`config.mk`:
```
export PLATFORM = asap7
export DESIGN_NAME = riscv_mc_control
export DESIGN_NICKNAME = d
export VERILOG_FILES = /design/src/rtl/riscv_mc_control.sv
export SDC_FILE = /design/constraint.sdc
export NUM_CORES = 1
export LEC_CHECK = 0
export CAP_MARGIN = 20
export CORE_MARGIN = 1
export CORE_UTILIZATION = 25
export CORNER = WC
export CTS_CLUSTER_SIZE = 24
export DETAILED_ROUTE_END_ITERATION = 7
export DONT_BUFFER_PORTS = 1
export HOLD_SLACK_MARGIN = 2.0
export PLACE_DENSITY = 0.48
export SLEW_MARGIN = 15
export SYNTH_ARGS = -nofsm -noshare
export SYNTH_HDL_FRONTEND = slang
export SYNTH_SLANG_ARGS = --single-unit
```
`constraint.sdc`:
```
# times in ps, capacitances in fF
create_clock -name clk -period 330 [get_ports clk]
set_input_delay 33 -clock clk [delete_from_list [all_inputs] [get_ports clk]]
set_output_delay 33 -clock clk [all_outputs]
set_load 5 [all_outputs]
```
`src/rtl/riscv_mc_control.sv`:
```
`default_nettype none
// ============================================================================
// Module : riscv_mc_control
// Multicycle RV32I-subset control unit: sequencing FSM, ALU decode, trap.
// Rev    : 1.0
// ============================================================================
module riscv_mc_control #(
  parameter int ALU_CTRL_W = 3
) (
  input  logic                  clk,
  input  logic                  rst,
  input  logic [6:0]            op,
  input  logic [2:0]            funct3,
  input  logic                  funct7b5,
  input  logic                  zero,
  input  logic                  lt,
  input  logic                  mem_ready,
  output logic                  pc_write,
  output logic                  adr_src,
  output logic                  mem_req,
  output logic                  mem_write,
  output logic                  ir_write,
  output logic                  reg_write,
  output logic [1:0]            result_src,
  output logic [1:0]            alu_src_a,
  output logic [1:0]            alu_src_b,
  output logic [2:0]            imm_src,
  output logic [ALU_CTRL_W-1:0] alu_control,
  output logic                  illegal
);

  typedef enum logic [3:0] {
    S_FETCH    = 4'd0,
    S_DECODE   = 4'd1,
    S_MEMADR   = 4'd2,
    S_MEMREAD  = 4'd3,
    S_MEMWB    = 4'd4,
    S_MEMWRITE = 4'd5,
    S_EXECR    = 4'd6,
    S_EXECI    = 4'd7,
    S_ALUWB    = 4'd8,
    S_JAL      = 4'd9,
    S_BRANCH   = 4'd10,
    S_LUI      = 4'd11,
    S_TRAP     = 4'd12
  } state_t;

  localparam logic [6:0] OP_LOAD  = 7'b0000011;
  localparam logic [6:0] OP_STORE = 7'b0100011;
  localparam logic [6:0] OP_R     = 7'b0110011;
  localparam logic [6:0] OP_I     = 7'b0010011;
  localparam logic [6:0] OP_JAL   = 7'b1101111;
  localparam logic [6:0] OP_BR    = 7'b1100011;
  localparam logic [6:0] OP_LUI   = 7'b0110111;

  localparam logic [3:0] ALU_ADD  = 4'd0;
  localparam logic [3:0] ALU_SUB  = 4'd1;
  localparam logic [3:0] ALU_AND  = 4'd2;
  localparam logic [3:0] ALU_OR   = 4'd3;
  localparam logic [3:0] ALU_XOR  = 4'd4;
  localparam logic [3:0] ALU_SLT  = 4'd5;
  localparam logic [3:0] ALU_SLL  = 4'd6;
  localparam logic [3:0] ALU_SRL  = 4'd7;
  localparam logic [3:0] ALU_SRA  = 4'd8;
  localparam logic [3:0] ALU_SLTU = 4'd9;

  localparam logic [1:0] SRCA_PC = 2'b00, SRCA_OLDPC = 2'b01, SRCA_RS1 = 2'b10, SRCA_ZERO = 2'b11;
  localparam logic [1:0] SRCB_RS2 = 2'b00, SRCB_IMM = 2'b01, SRCB_FOUR = 2'b10;
  localparam logic [1:0] RES_ALUOUT = 2'b00, RES_DATA = 2'b01, RES_ALURESULT = 2'b10;
  localparam logic [2:0] IMM_I = 3'b000, IMM_S = 3'b001, IMM_B = 3'b010, IMM_J = 3'b011, IMM_U = 3'b100;

  // A 3-bit ALU has no encoding for sra/sltu, so those are treated as illegal.
  localparam bit NARROW_ALU = (ALU_CTRL_W < 4);

  state_t     state_q, state_d;
  logic [3:0] f3_code;
  logic [3:0] alu_code;
  logic       illegal_dec;
  logic       br_taken;

  always_ff @(posedge clk) begin
    if (rst) state_q <= S_FETCH;
    else     state_q <= state_d;
  end

  always_comb begin
    f3_code = ALU_ADD;
    case (funct3)
      3'b000:  f3_code = (op[5] && funct7b5) ? ALU_SUB : ALU_ADD;
      3'b001:  f3_code = ALU_SLL;
      3'b010:  f3_code = ALU_SLT;
      3'b011:  f3_code = ALU_SLTU;
      3'b100:  f3_code = ALU_XOR;
      3'b101:  f3_code = funct7b5 ? ALU_SRA : ALU_SRL;
      3'b110:  f3_code = ALU_OR;
      default: f3_code = ALU_AND;
    endcase
  end

  always_comb begin
    illegal_dec = 1'b0;
    case (op)
      OP_LOAD, OP_STORE: illegal_dec = (funct3 != 3'b010);
      OP_BR:             illegal_dec = !(funct3 inside {3'b000, 3'b001, 3'b100, 3'b101});
      OP_R, OP_I:        illegal_dec = NARROW_ALU && ((f3_code == ALU_SRA) || (f3_code == ALU_SLTU));
      OP_JAL, OP_LUI:    illegal_dec = 1'b0;
      default:           illegal_dec = 1'b1;
    endcase
  end

  always_comb begin
    br_taken = 1'b0;
    case (funct3)
      3'b000:  br_taken = zero;
      3'b001:  br_taken = !zero;
      3'b100:  br_taken = lt;
      3'b101:  br_taken = !lt;
      default: br_taken = 1'b0;
    endcase
  end

  always_comb begin
    state_d    = state_q;
    pc_write   = 1'b0;
    adr_src    = 1'b0;
    mem_req    = 1'b0;
    mem_write  = 1'b0;
    ir_write   = 1'b0;
    reg_write  = 1'b0;
    result_src = RES_ALUOUT;
    alu_src_a  = SRCA_PC;
    alu_src_b  = SRCB_RS2;
    imm_src    = IMM_I;
    alu_code   = ALU_ADD;
    illegal    = 1'b0;

    case (state_q)
      S_FETCH: begin
        mem_req    = 1'b1;
        alu_src_b  = SRCB_FOUR;
        result_src = RES_ALURESULT;
        ir_write   = mem_ready;
        pc_write   = mem_ready;
        if (mem_ready) state_d = S_DECODE;
      end
      S_DECODE: begin
        alu_src_a = SRCA_OLDPC;
        alu_src_b = SRCB_IMM;
        imm_src   = IMM_B;
        if (illegal_dec) begin
          state_d = S_TRAP;
        end else begin
          case (op)
            OP_LOAD, OP_STORE: state_d = S_MEMADR;
            OP_R:              state_d = S_EXECR;
            OP_I:              state_d = S_EXECI;
            OP_JAL:            state_d = S_JAL;
            OP_BR:             state_d = S_BRANCH;
            OP_LUI:            state_d = S_LUI;
            default:           state_d = S_TRAP;
          endcase
        end
      end
      S_MEMADR: begin
        alu_src_a = SRCA_RS1;
        alu_src_b = SRCB_IMM;
        imm_src   = (op == OP_STORE) ? IMM_S : IMM_I;
        state_d   = (op == OP_STORE) ? S_MEMWRITE : S_MEMREAD;
      end
      S_MEMREAD: begin
        mem_req = 1'b1;
        adr_src = 1'b1;
        if (mem_ready) state_d = S_MEMWB;
      end
      S_MEMWB: begin
        result_src = RES_DATA;
        reg_write  = 1'b1;
        state_d    = S_FETCH;
      end
      S_MEMWRITE: begin
        mem_req   = 1'b1;
        mem_write = 1'b1;
        adr_src   = 1'b1;
        if (mem_ready) state_d = S_FETCH;
      end
      S_EXECR: begin
        alu_src_a = SRCA_RS1;
        alu_src_b = SRCB_RS2;
        alu_code  = f3_code;
        state_d   = S_ALUWB;
      end
      S_EXECI: begin
        alu_src_a = SRCA_RS1;
        alu_src_b = SRCB_IMM;
        imm_src   = IMM_I;
        alu_code  = f3_code;
        state_d   = S_ALUWB;
      end
      S_ALUWB: begin
        reg_write = 1'b1;
        state_d   = S_FETCH;
      end
      S_JAL: begin
        alu_src_a = SRCA_OLDPC;
        alu_src_b = SRCB_FOUR;
        pc_write  = 1'b1;
        imm_src   = IMM_J;
        state_d   = S_ALUWB;
      end
      S_BRANCH: begin
        alu_src_a = SRCA_RS1;
        alu_src_b = SRCB_RS2;
        alu_code  = ALU_SUB;
        imm_src   = IMM_B;
        pc_write  = br_taken;
        state_d   = S_FETCH;
      end
      S_LUI: begin
        alu_src_a = SRCA_ZERO;
        alu_src_b = SRCB_IMM;
        imm_src   = IMM_U;
        state_d   = S_ALUWB;
      end
      S_TRAP: begin
        illegal = 1'b1;
        state_d = S_TRAP;
      end
      default: state_d = S_TRAP;
    endcase

    // Reset must suppress every side effect even mid-access.
    if (rst) begin
      pc_write  = 1'b0;
      ir_write  = 1'b0;
      reg_write = 1'b0;
      mem_write = 1'b0;
      mem_req   = 1'b0;
      illegal   = 1'b0;
    end
  end

  generate
    if (ALU_CTRL_W == 3) begin : g_alu_narrow
      logic unused_alu_msb;
      assign unused_alu_msb = alu_code[3];
      assign alu_control    = alu_code[2:0];
    end else begin : g_alu_wide
      assign alu_control = alu_code[ALU_CTRL_W-1:0];
    end
  endgenerate

endmodule
`default_nettype wire

```
==> results of run 1 <==
## cell usage in the layout (no fill, tap or decap), types with 4 or more instances in the layout
cell	n
BUFx6f	7
BUFx2	16
AND3x1	11
OA211x2	4
OR3x1	4
BUFx3	10
DFFHQNx1	4
OA21x2	6
NAND2x1	6
OR2x2	5
AND3x2	6
NOR2x1	6
AO21x1	6
AND2x2	7
INVx1	12
OR4x1	4
## synthesized netlist by cell type, drive strengths merged
cell and number:
AND3 18, INV 17, BUF 14, AND2 10, NOR2 9, AO21 8
NAND2 8, AND4 6, OA21 6, OR2 5, DFFHQN 4, OA211 4
OR3 4, OR4 4, AOI211 3, XNOR2 3, AND5 2, AO32 2
AOI21 2, AOI221 2, OA31 2, OR5 2, AO221 1, AO22 1
AO33 1, XOR2 1
## per-stage QoR
step | TNS (ps) | instances | hold WS, ps
6_report | -407 | 213 | 13.8
5_1_grt | -591 | 213 | 13.7
4_1_cts | -449 | 210 | 14.5
3_5_place_dp | -27.5 | 196 | 31.6
3_3_place_gp | -14.4 | 196 | 32.0
2_1_floorplan | -8.94 | 139 | 69.6
## per-layer routing
| layer | wire length (um) | vias up |
|---|---|---|
| M1 | - | 529 |
| M2 | 127 | 676 |
| M3 | 167 | 77 |
| M4 | 43 | 19 |
| M5 | 18 | 0 |
| M6 | 0 | 0 |
| M7 | 0 | - |
## final timing paths
path                      to  slack, ps  depth (start not counted)
setup / recovery    pc_write        -52                          4
hold reg to reg   state_q[0]        151                          3
setup reg to reg  state_q[3]         -6                          6
hold / removal    state_q[1]         14                          2
## kinds of logic after synthesis
| kind of cell | synth area share |
|---|---|
| AO/OA/AOI/OAI | 0.283 |
| XOR/XNOR | 0.0480 |
| buffers and inverters | 0.149 |
| flip-flops | 0.0817 |
| AND/OR/NAND/NOR | 0.438 |
## area by class of cell
class	count	area share
Inverter	17	0.0481
Tap cell	54	0.0851
Sequential cell	4	0.0630
Timing Repair Buffer	31	0.160
Multi-Input combinational cell	104	0.632
Clock buffer	3	0.0118
## critical path, delay by kind of cell (launching register included)
family,cells,cell delay [ps]
AO/OA/AOI/OAI,2,110
flip-flops,1,100
AND/OR/NAND/NOR,1,46
buffers and inverters,1,42
## timing repair
item,in CTS,in global routing
endpoints found under the hold margin,4,0
cloned,0,0
gates resized for setup,32,11
pin swaps,11,7
setup buffers,10,3
hold buffers,1,0
endpoints found under the setup margin,22,22
## power by group through the flow
stage	Combinational [W]	Sequential [W]	Clock [W]
2_1_floorplan	0.000174	0.0000259	0
3_5_place_dp	0.000195	0.0000288	0
4_1_cts	0.000229	0.0000283	0.0000113
5_1_grt	0.000255	0.0000281	0.0000118
3_3_place_gp	0.000194	0.0000286	0
6_report	0.000246	0.0000276	0.0000112
==> impl_metrics.yaml, run 1 <==
pwr:
  p_leak_nw: 239
  ir_drop_v: 0.00273
  clockPowerShare: 0.039
  power_density_nw_per_um2: 15400
  power_frac_seq: 0.097
  p_int_w: 0.000147
  switching_power_w: 0.000137
  p_comb_frac: 0.864
  finalPower_w: 0.000285
  p_sw_frac: 0.483
job:
  max_cap_viol_count: 0
finish:
  largest_reg_flops: 4
  multiInputGateArea_um2: 11.7
  reg_top3: "state_q x4"
  area_growth_pct: 29.6
  nNetsFinal: 177
  finalInstanceArea_um2: 18.5
  regArea_um2: 1.17
  antenna_cells: 0
  n_fill_cell: 284
  largest_register: "state_q"
  final_util: 0.338
  drive_above_1_share: 0.541
grt:
  grt_usage: 0.0486
  grt_max_degree: 10
  m2_usage: 0.0965
  use_m4: 0.0188
  m3_usage: 0.0984
  grt_pass1_vias: 1248
  grt.overflow.total: 0
  grt_pass1_wl_um: 571
  grt_busiest_layer: "M3"
clock_tree:
  clock_latency_ps: 50
  cts_buffer_depth: 2
  cts_root_buf: "BUFx2"
  cts_made_buffers: 3
  cts_tree: "built"
  clk_pin_slew_worst_paths_ps: 14
  h-tree-depth: 1
  cts_sinks: 4
placed_design:
  dp_hpwl_um: 289
  placed_cell_area_um2: 15.9
  gp_congestion: 0.508
  port_buffers: 0
  place_ws_ps: -9.36
drt:
  drt.antenna.violating_nets: 0
  route.vias.total: 1301
  wirelength_um: 357
  drt_first_pass_iters: 3
  avgViaCountPerCell: 6.11
  drcViolationCount: 0
  wl_per_cell_um: 1.68
  drt_iter0_drc: 32
timing:
  slew_headroom: 0.766
  setup_viol: 18
  fin_crit_ps: 382
  fin_crit_sh: 1.16
  postLayoutSetupSlackWorst_ps: -52.1
  slew_violations: 0
  max_freq_mhz: 2620
  rsz0062_at_grt: "yes"
  skew_ps: 1.84
  tightest_slew_ps: 74.8
  hold_viol_final: 0
critical_path:
  worstPathCellList: "INVx1, AND2x2, AO21x1, AO33x2"
  end_kind: "output port"
  crit_start: "state_q[0]"
  arrival_ps: 349
  critical_path.startpoint_type: "flip-flop"
  max_stage_delay_ps: 100
  r2r_start: "state_q[1]"
  criticalPathCategory: "flip-flop to output port"
  critPathMaxFanout: 4
  cp_slowest_cell: "DFFHQNx1"
  required_ps: 297
synth:
  synth_area_leader_cell: "AND3x1"
  synth_nets: 155
  netlist_instances: 139
  yosysWarnings: 1
  synth_cell_types: 31
  synthesis.area_um2: 14.3
  ys_seq_area_frac: 0.0817
  ys_ff_latch: 4
  yosys-top-cells-area: "AND3x1 (10%), DFFHQNx1 (8.2%), AND2x2 (6.1%), NOR2x1 (5.5%), AO21x1 (4.9%)"
  synth_top_area_frac: 0.104
  avgSynthCellArea_um2: 0.103
run_status:
  violations: "setup timing"
  status: "finished, violations left"
floorplanning:
  dieArea_um2: 91.3
  die_x_um: 9.56
  ioPinCount: 35
  row_count: 27
  die_y_um: 9.56
  start_util: 0.261
  core_um2: 54.7
worst_hold_path:
  hp-class: "primary input to flip-flop"
  hp-start: "rst"
Note: power is estimated with default switching activity, not from simulation.
==> inputs of run 2 (changes only) <==
Settings changed: PLACE_DENSITY 0.48 to 0.47.
Clock period 330 ps to 490 ps, I/O delays scaled along.
==> run 2 against run 1 <==
- the run now ends clean
- clock skew rose by 0.40 ps
- worst hold slack improved by 0.83 ps
- via count fell by 7.5%
- sequential share of layout area rose by 1.5 points
- combinational power fell by 54%
- sequential cell count did not move
- sequential power fell by 26%
- setup slack improved by 92 ps
- largest cell class unchanged
==> impl_metrics.yaml, run 2 (synthesis results as in run 1) <==
run_status:
  status: "finished clean"
drt:
  wirelength_um: 336
  drt.antenna.violating_nets: 0
  route.vias.total: 1204
  wl_per_cell_um: 1.81
  drt_iter0_drc: 27
  drcViolationCount: 0
  avgViaCountPerCell: 6.47
  drt_first_pass_iters: 3
placed_design:
  dp.cells: 182
  port_buffers: 0
  place_ws_ps: 97.4
  placed_cell_area_um2: 14.7
  dp_hpwl_um: 277
  gp_congestion: 0.538
finish:
  drive_above_1_share: 0.303
  final_cell_mix: "AND3x1 (17), INVx1 (16), AND2x2 (10)"
  largest_reg_flops: 4
  antenna_cells: 0
  reg_top3: "state_q x4"
  area_growth_pct: 5.31
  multiInputGateArea_um2: 11.0
  finalInstanceArea_um2: 15.0
  n_fill_cell: 277
  largest_register: "state_q"
  final_common_cell: "AND3x1"
  regArea_um2: 1.17
  nNetsFinal: 150
  fin_cells: 186
timing:
  fin_tns_setup_ps: 0
  skew_ps: 2.24
  slew_violations: 0
  fin_crit_ps: 450
  rsz0062_at_grt: "no"
  hold_viol_final: 0
  max_freq_mhz: 2220
  hold_ws_ps: 14.6
  tightest_slew_ps: 129
  setup_viol: 0
  slew_headroom: 0.596
  fin_crit_sh: 0.918
  postLayoutSetupSlackWorst_ps: 40.2
critical_path:
  cp_slowest_cell: "DFFHQNx1"
  r2r-end: "state_q[3]"
  criticalPathCategory: "flip-flop to output port"
  required_ps: 441
  cp-endpoint: "pc_write"
  end_kind: "output port"
  r2r_cells: 5
  crit_start: "state_q[0]"
  worstPathCellList: "INVx1, AND2x2, AO21x1, AO33x2"
  arrival_ps: 401
  r2r_start: "state_q[0]"
  rrSetupSlack_ps: 105
  critPathMaxFanout: 8
  max_stage_delay_ps: 119
  critical_path.startpoint_type: "flip-flop"
clock_tree:
  clock_latency_ps: 50
  cts_sinks: 4
  cts_tree: "built"
  clk_pin_slew_worst_paths_ps: 15
  cts_root_buf: "BUFx2"
  cts_made_buffers: 3
  cts_buffer_depth: 2
  h-tree-depth: 1
job:
  max_cap_viol_count: 0
grt:
  grt_pass1_wl_um: 534
  grt.overflow.total: 0
  grt_usage: 0.0458
  grt_max_degree: 14
  grt_pass1_vias: 1162
floorplanning:
  row_count: 27
  ioPinCount: 35
  start_util: 0.261
  dieArea_um2: 91.3
  core_um2: 54.7
  die_y_um: 9.56
  die_x_um: 9.56
pwr:
  p_leak_nw: 155
  ir_drop_v: 0.00169
  power_density_nw_per_um2: 9290
worst_hold_path:
  hp-start: "rst"
  hp-class: "primary input to flip-flop"
[run 2: worst min path at each step]
stage                            end  slack, ps  depth (start not counted)
final                     state_q[3]         15                          2
after CTS                 state_q[3]         14                          2
after global routing      state_q[2]         12                          2
after global placement    state_q[0]         47                          1
after detailed placement  state_q[0]         48                          1
after floorplan           state_q[0]         86                          2
[run 2: metal layers]
metal / global-route usage / vias to the layer above / wire length (um)
M6: 0 / 0 / 0
M7: 0 / - / 0
M4: 0.0234 / 12 / 52
M5: 0.0202 / 0 / 13
M1: - / 477 / -
M2: 0.0980 / 637 / 124
M3: 0.0833 / 78 / 146
[run 2: per-stage QoR]
stage	power, W	utilization
floorplan	0.000130	-
global placement	0.000132	0.269
detailed placement	0.000132	0.269
CTS	0.000140	0.275
global route	0.000145	0.275
finish	0.000140	0.275
[run 2: critical path: cells and delay by family, from the launching register on]
kind | cells | cell delay, ps
compound gates | 2 | 110
buf+inv | 1 | 64
simple gates | 1 | 55
flops | 1 | 119
[run 2: area by class of cell]
type,instances,area share
multi-input combinational,104,0.730
tap,54,0.105
sequential,4,0.0776
inverter,17,0.0533
timing repair buffer,4,0.0194
clock buffer,3,0.0145
[run 2: timing repair]
action | 4_1_cts | 5_1_grt
setup buffers | 0 | 0
resized for setup | 0 | 0
hold endpoints to repair | 2 | 0
endpoints found under the setup margin | 0 | 0
hold buffers | 1 | 0
[run 2: where the power goes]
group | leakage (nW) | switching, W | internal (W)
Sequential | 11.1 | 0.00000582 | 0.0000145
Combinational | 141 | 0.0000696 | 0.0000419
Clock | 2.83 | 0.00000293 | 0.00000479
Total | 155 | 0.0000784 | 0.0000612
==> inputs of run 3 (changes only) <==
==> constraint.sdc (replaced) <==
# times in ps, capacitances in fF
create_clock -name clk -period 455 [get_ports clk]
set_input_delay 22.75 -clock clk [delete_from_list [all_inputs] [get_ports clk]]
set_output_delay 22.75 -clock clk [all_outputs]
set_load 5 [all_outputs]
==> run 3 against run 2 <==
- register-to-register slack got worse by 21 ps
- clock-buffer cell count unchanged
- critical path depth is the same
- wire length stayed put
- die area did not move
- global-route usage rose by 0.054 points
- power up 7.5%
- cell count did not move
- non-clock buffer count is the same
- worst hold slack worse by 9.7 ps
- sequential power increased by 13%
- critical endpoint is now alu_src_b[1]
==> impl_metrics.yaml, run 3 (synthesis results as in run 1) <==
clock_tree:
  clock_latency_ps: 50
  clk_pin_slew_worst_paths_ps: 14
  cts_setup_buffers: 0
  cts_buffer_depth: 2
  h-tree-depth: 1
  cts_root_buf: "BUFx2"
  cts_sinks: 4
  cts_tree: "built"
  cts_made_buffers: 3
pwr:
  switching_power_w: 0.0000842
  power_density_nw_per_um2: 9990
  p_sw_frac: 0.561
  clockPowerShare: 0.054
  p_int_w: 0.0000658
  power_frac_seq: 0.153
  ir_drop_v: 0.00187
  p_comb_frac: 0.793
  p_leak_nw: 155
finish:
  fin_cells: 186
  n_fill_cell: 283
  reg_top3: "state_q x4"
  largest_reg_flops: 4
  area_growth_pct: 5.31
  final_util: 0.275
  finalInstanceArea_um2: 15.0
  final_cell_mix: "AND3x1 (17), INVx1 (16), AND2x2 (10)"
  largest_register: "state_q"
  multiInputGateArea_um2: 11.0
  drive_above_1_share: 0.303
  antenna_cells: 0
  regArea_um2: 1.17
  final_common_cell: "AND3x1"
  nNetsFinal: 150
placed_design:
  dp_hpwl_um: 283
  gp_congestion: 0.519
  dp.cells: 182
  placed_cell_area_um2: 14.7
  port_buffers: 0
timing:
  rsz0062_at_grt: "no"
  max_freq_mhz: 2420
  slew_headroom: 0.590
  skew_ps: 1.84
  hold_viol_final: 0
  hold_ws_ps: 4.93
  fin_crit_sh: 0.907
  fin_tns_setup_ps: 0
  slew_violations: 0
  fin_crit_ps: 413
  tightest_slew_ps: 131
  setup_viol: 0
drt:
  drt.antenna.violating_nets: 0
  route.vias.total: 1178
  drt_iter0_drc: 10
  avgViaCountPerCell: 6.33
  wl_per_cell_um: 1.81
  drcViolationCount: 0
  drt_first_pass_iters: 3
  wirelength_um: 336
grt:
  grt_pass1_vias: 1141
  grt_max_degree: 10
  grt_pass1_wl_um: 539
  grt.overflow.total: 0
  grt_usage: 0.0464
critical_path:
  arrival_ps: 390
  critPathMaxFanout: 8
  required_ps: 432
  cp_slowest_cell: "DFFHQNx1"
  end_kind: "output port"
  max_stage_delay_ps: 113
  cp_top_family: "flip-flops"
  criticalPathCategory: "flip-flop to output port"
  cp.buffers_inverters: 1
  worstPathCellList: "BUFx2, NAND2x1, NOR2x1, AO21x1"
  critical_path.startpoint_type: "flip-flop"
floorplanning:
  ioPinCount: 35
  core_um2: 54.7
  dieArea_um2: 91.3
  die_y_um: 9.56
  die_x_um: 9.56
  row_count: 27
  start_util: 0.261
job:
  max_cap_viol_count: 0
worst_hold_path:
  hp-class: "primary input to flip-flop"
run_status:
  status: "finished clean"
==> run 3: cell counts in the layout (fill, tap and decap cells not counted) <==
No cell type changed its count.
==> run 3: cell type report <==
class	count	area share
Multi-Input combinational cell	104	0.730
Tap cell	54	0.105
Sequential cell	4	0.0776
Inverter	17	0.0533
Timing Repair Buffer	4	0.0194
Clock buffer	3	0.0145
==> run 3: repair_timing <==
action | 4_1_cts | 5_1_grt
gates resized for setup | 0 | 0
endpoints found under the hold margin | 4 | 0
hold buffers | 1 | 0
==> run 3: final timing paths <==
check        slack, ps  startpoint           end  cells after the start
max                 42  state_q[1]  alu_src_b[1]                      4
min                  5         rst    state_q[0]                      2
max reg2reg         84  state_q[1]    state_q[3]                      5
min reg2reg        131  state_q[1]    state_q[1]                      1
==> run 3: worst reg2reg max path: stages (launching register included) <==
cell and delay, ps:
DFFHQNx1 113, BUFx2 67, AND3x1 41, AND2x2 35, OR5x1 72, OA21x2 38
==> run 3: stage by stage <==
stage | setup slack, ps | power [W]
6_report | 42.1 | 0.000150
5_1_grt | 25.9 | 0.000156
4_1_cts | 40.1 | 0.000151
3_5_place_dp | 87.7 | 0.000142
3_3_place_gp | 90.3 | 0.000142
2_1_floorplan | 110 | 0.000140
==> run 3: power by group through the flow <==
stage	logic [W]	clock network, W	registers, W
3_5_place_dp	0.000119	0	0.0000232
5_1_grt	0.000124	0.00000870	0.0000235
3_3_place_gp	0.000119	0	0.0000230
6_report	0.000119	0.00000817	0.0000230
2_1_floorplan	0.000121	0	0.0000187
4_1_cts	0.000120	0.00000831	0.0000229
==> run 3: metal layers <==
| layer | vias up | routed length [um] | track usage |
|---|---|---|---|
| M1 | 476 | - | - |
| M2 | 629 | 134 | 0.0957 |
| M3 | 60 | 146 | 0.0861 |
| M4 | 13 | 41 | 0.0239 |
| M5 | 0 | 14 | 0.0216 |
| M6 | 0 | 0 | 0 |
| M7 | - | 0 | 0 |
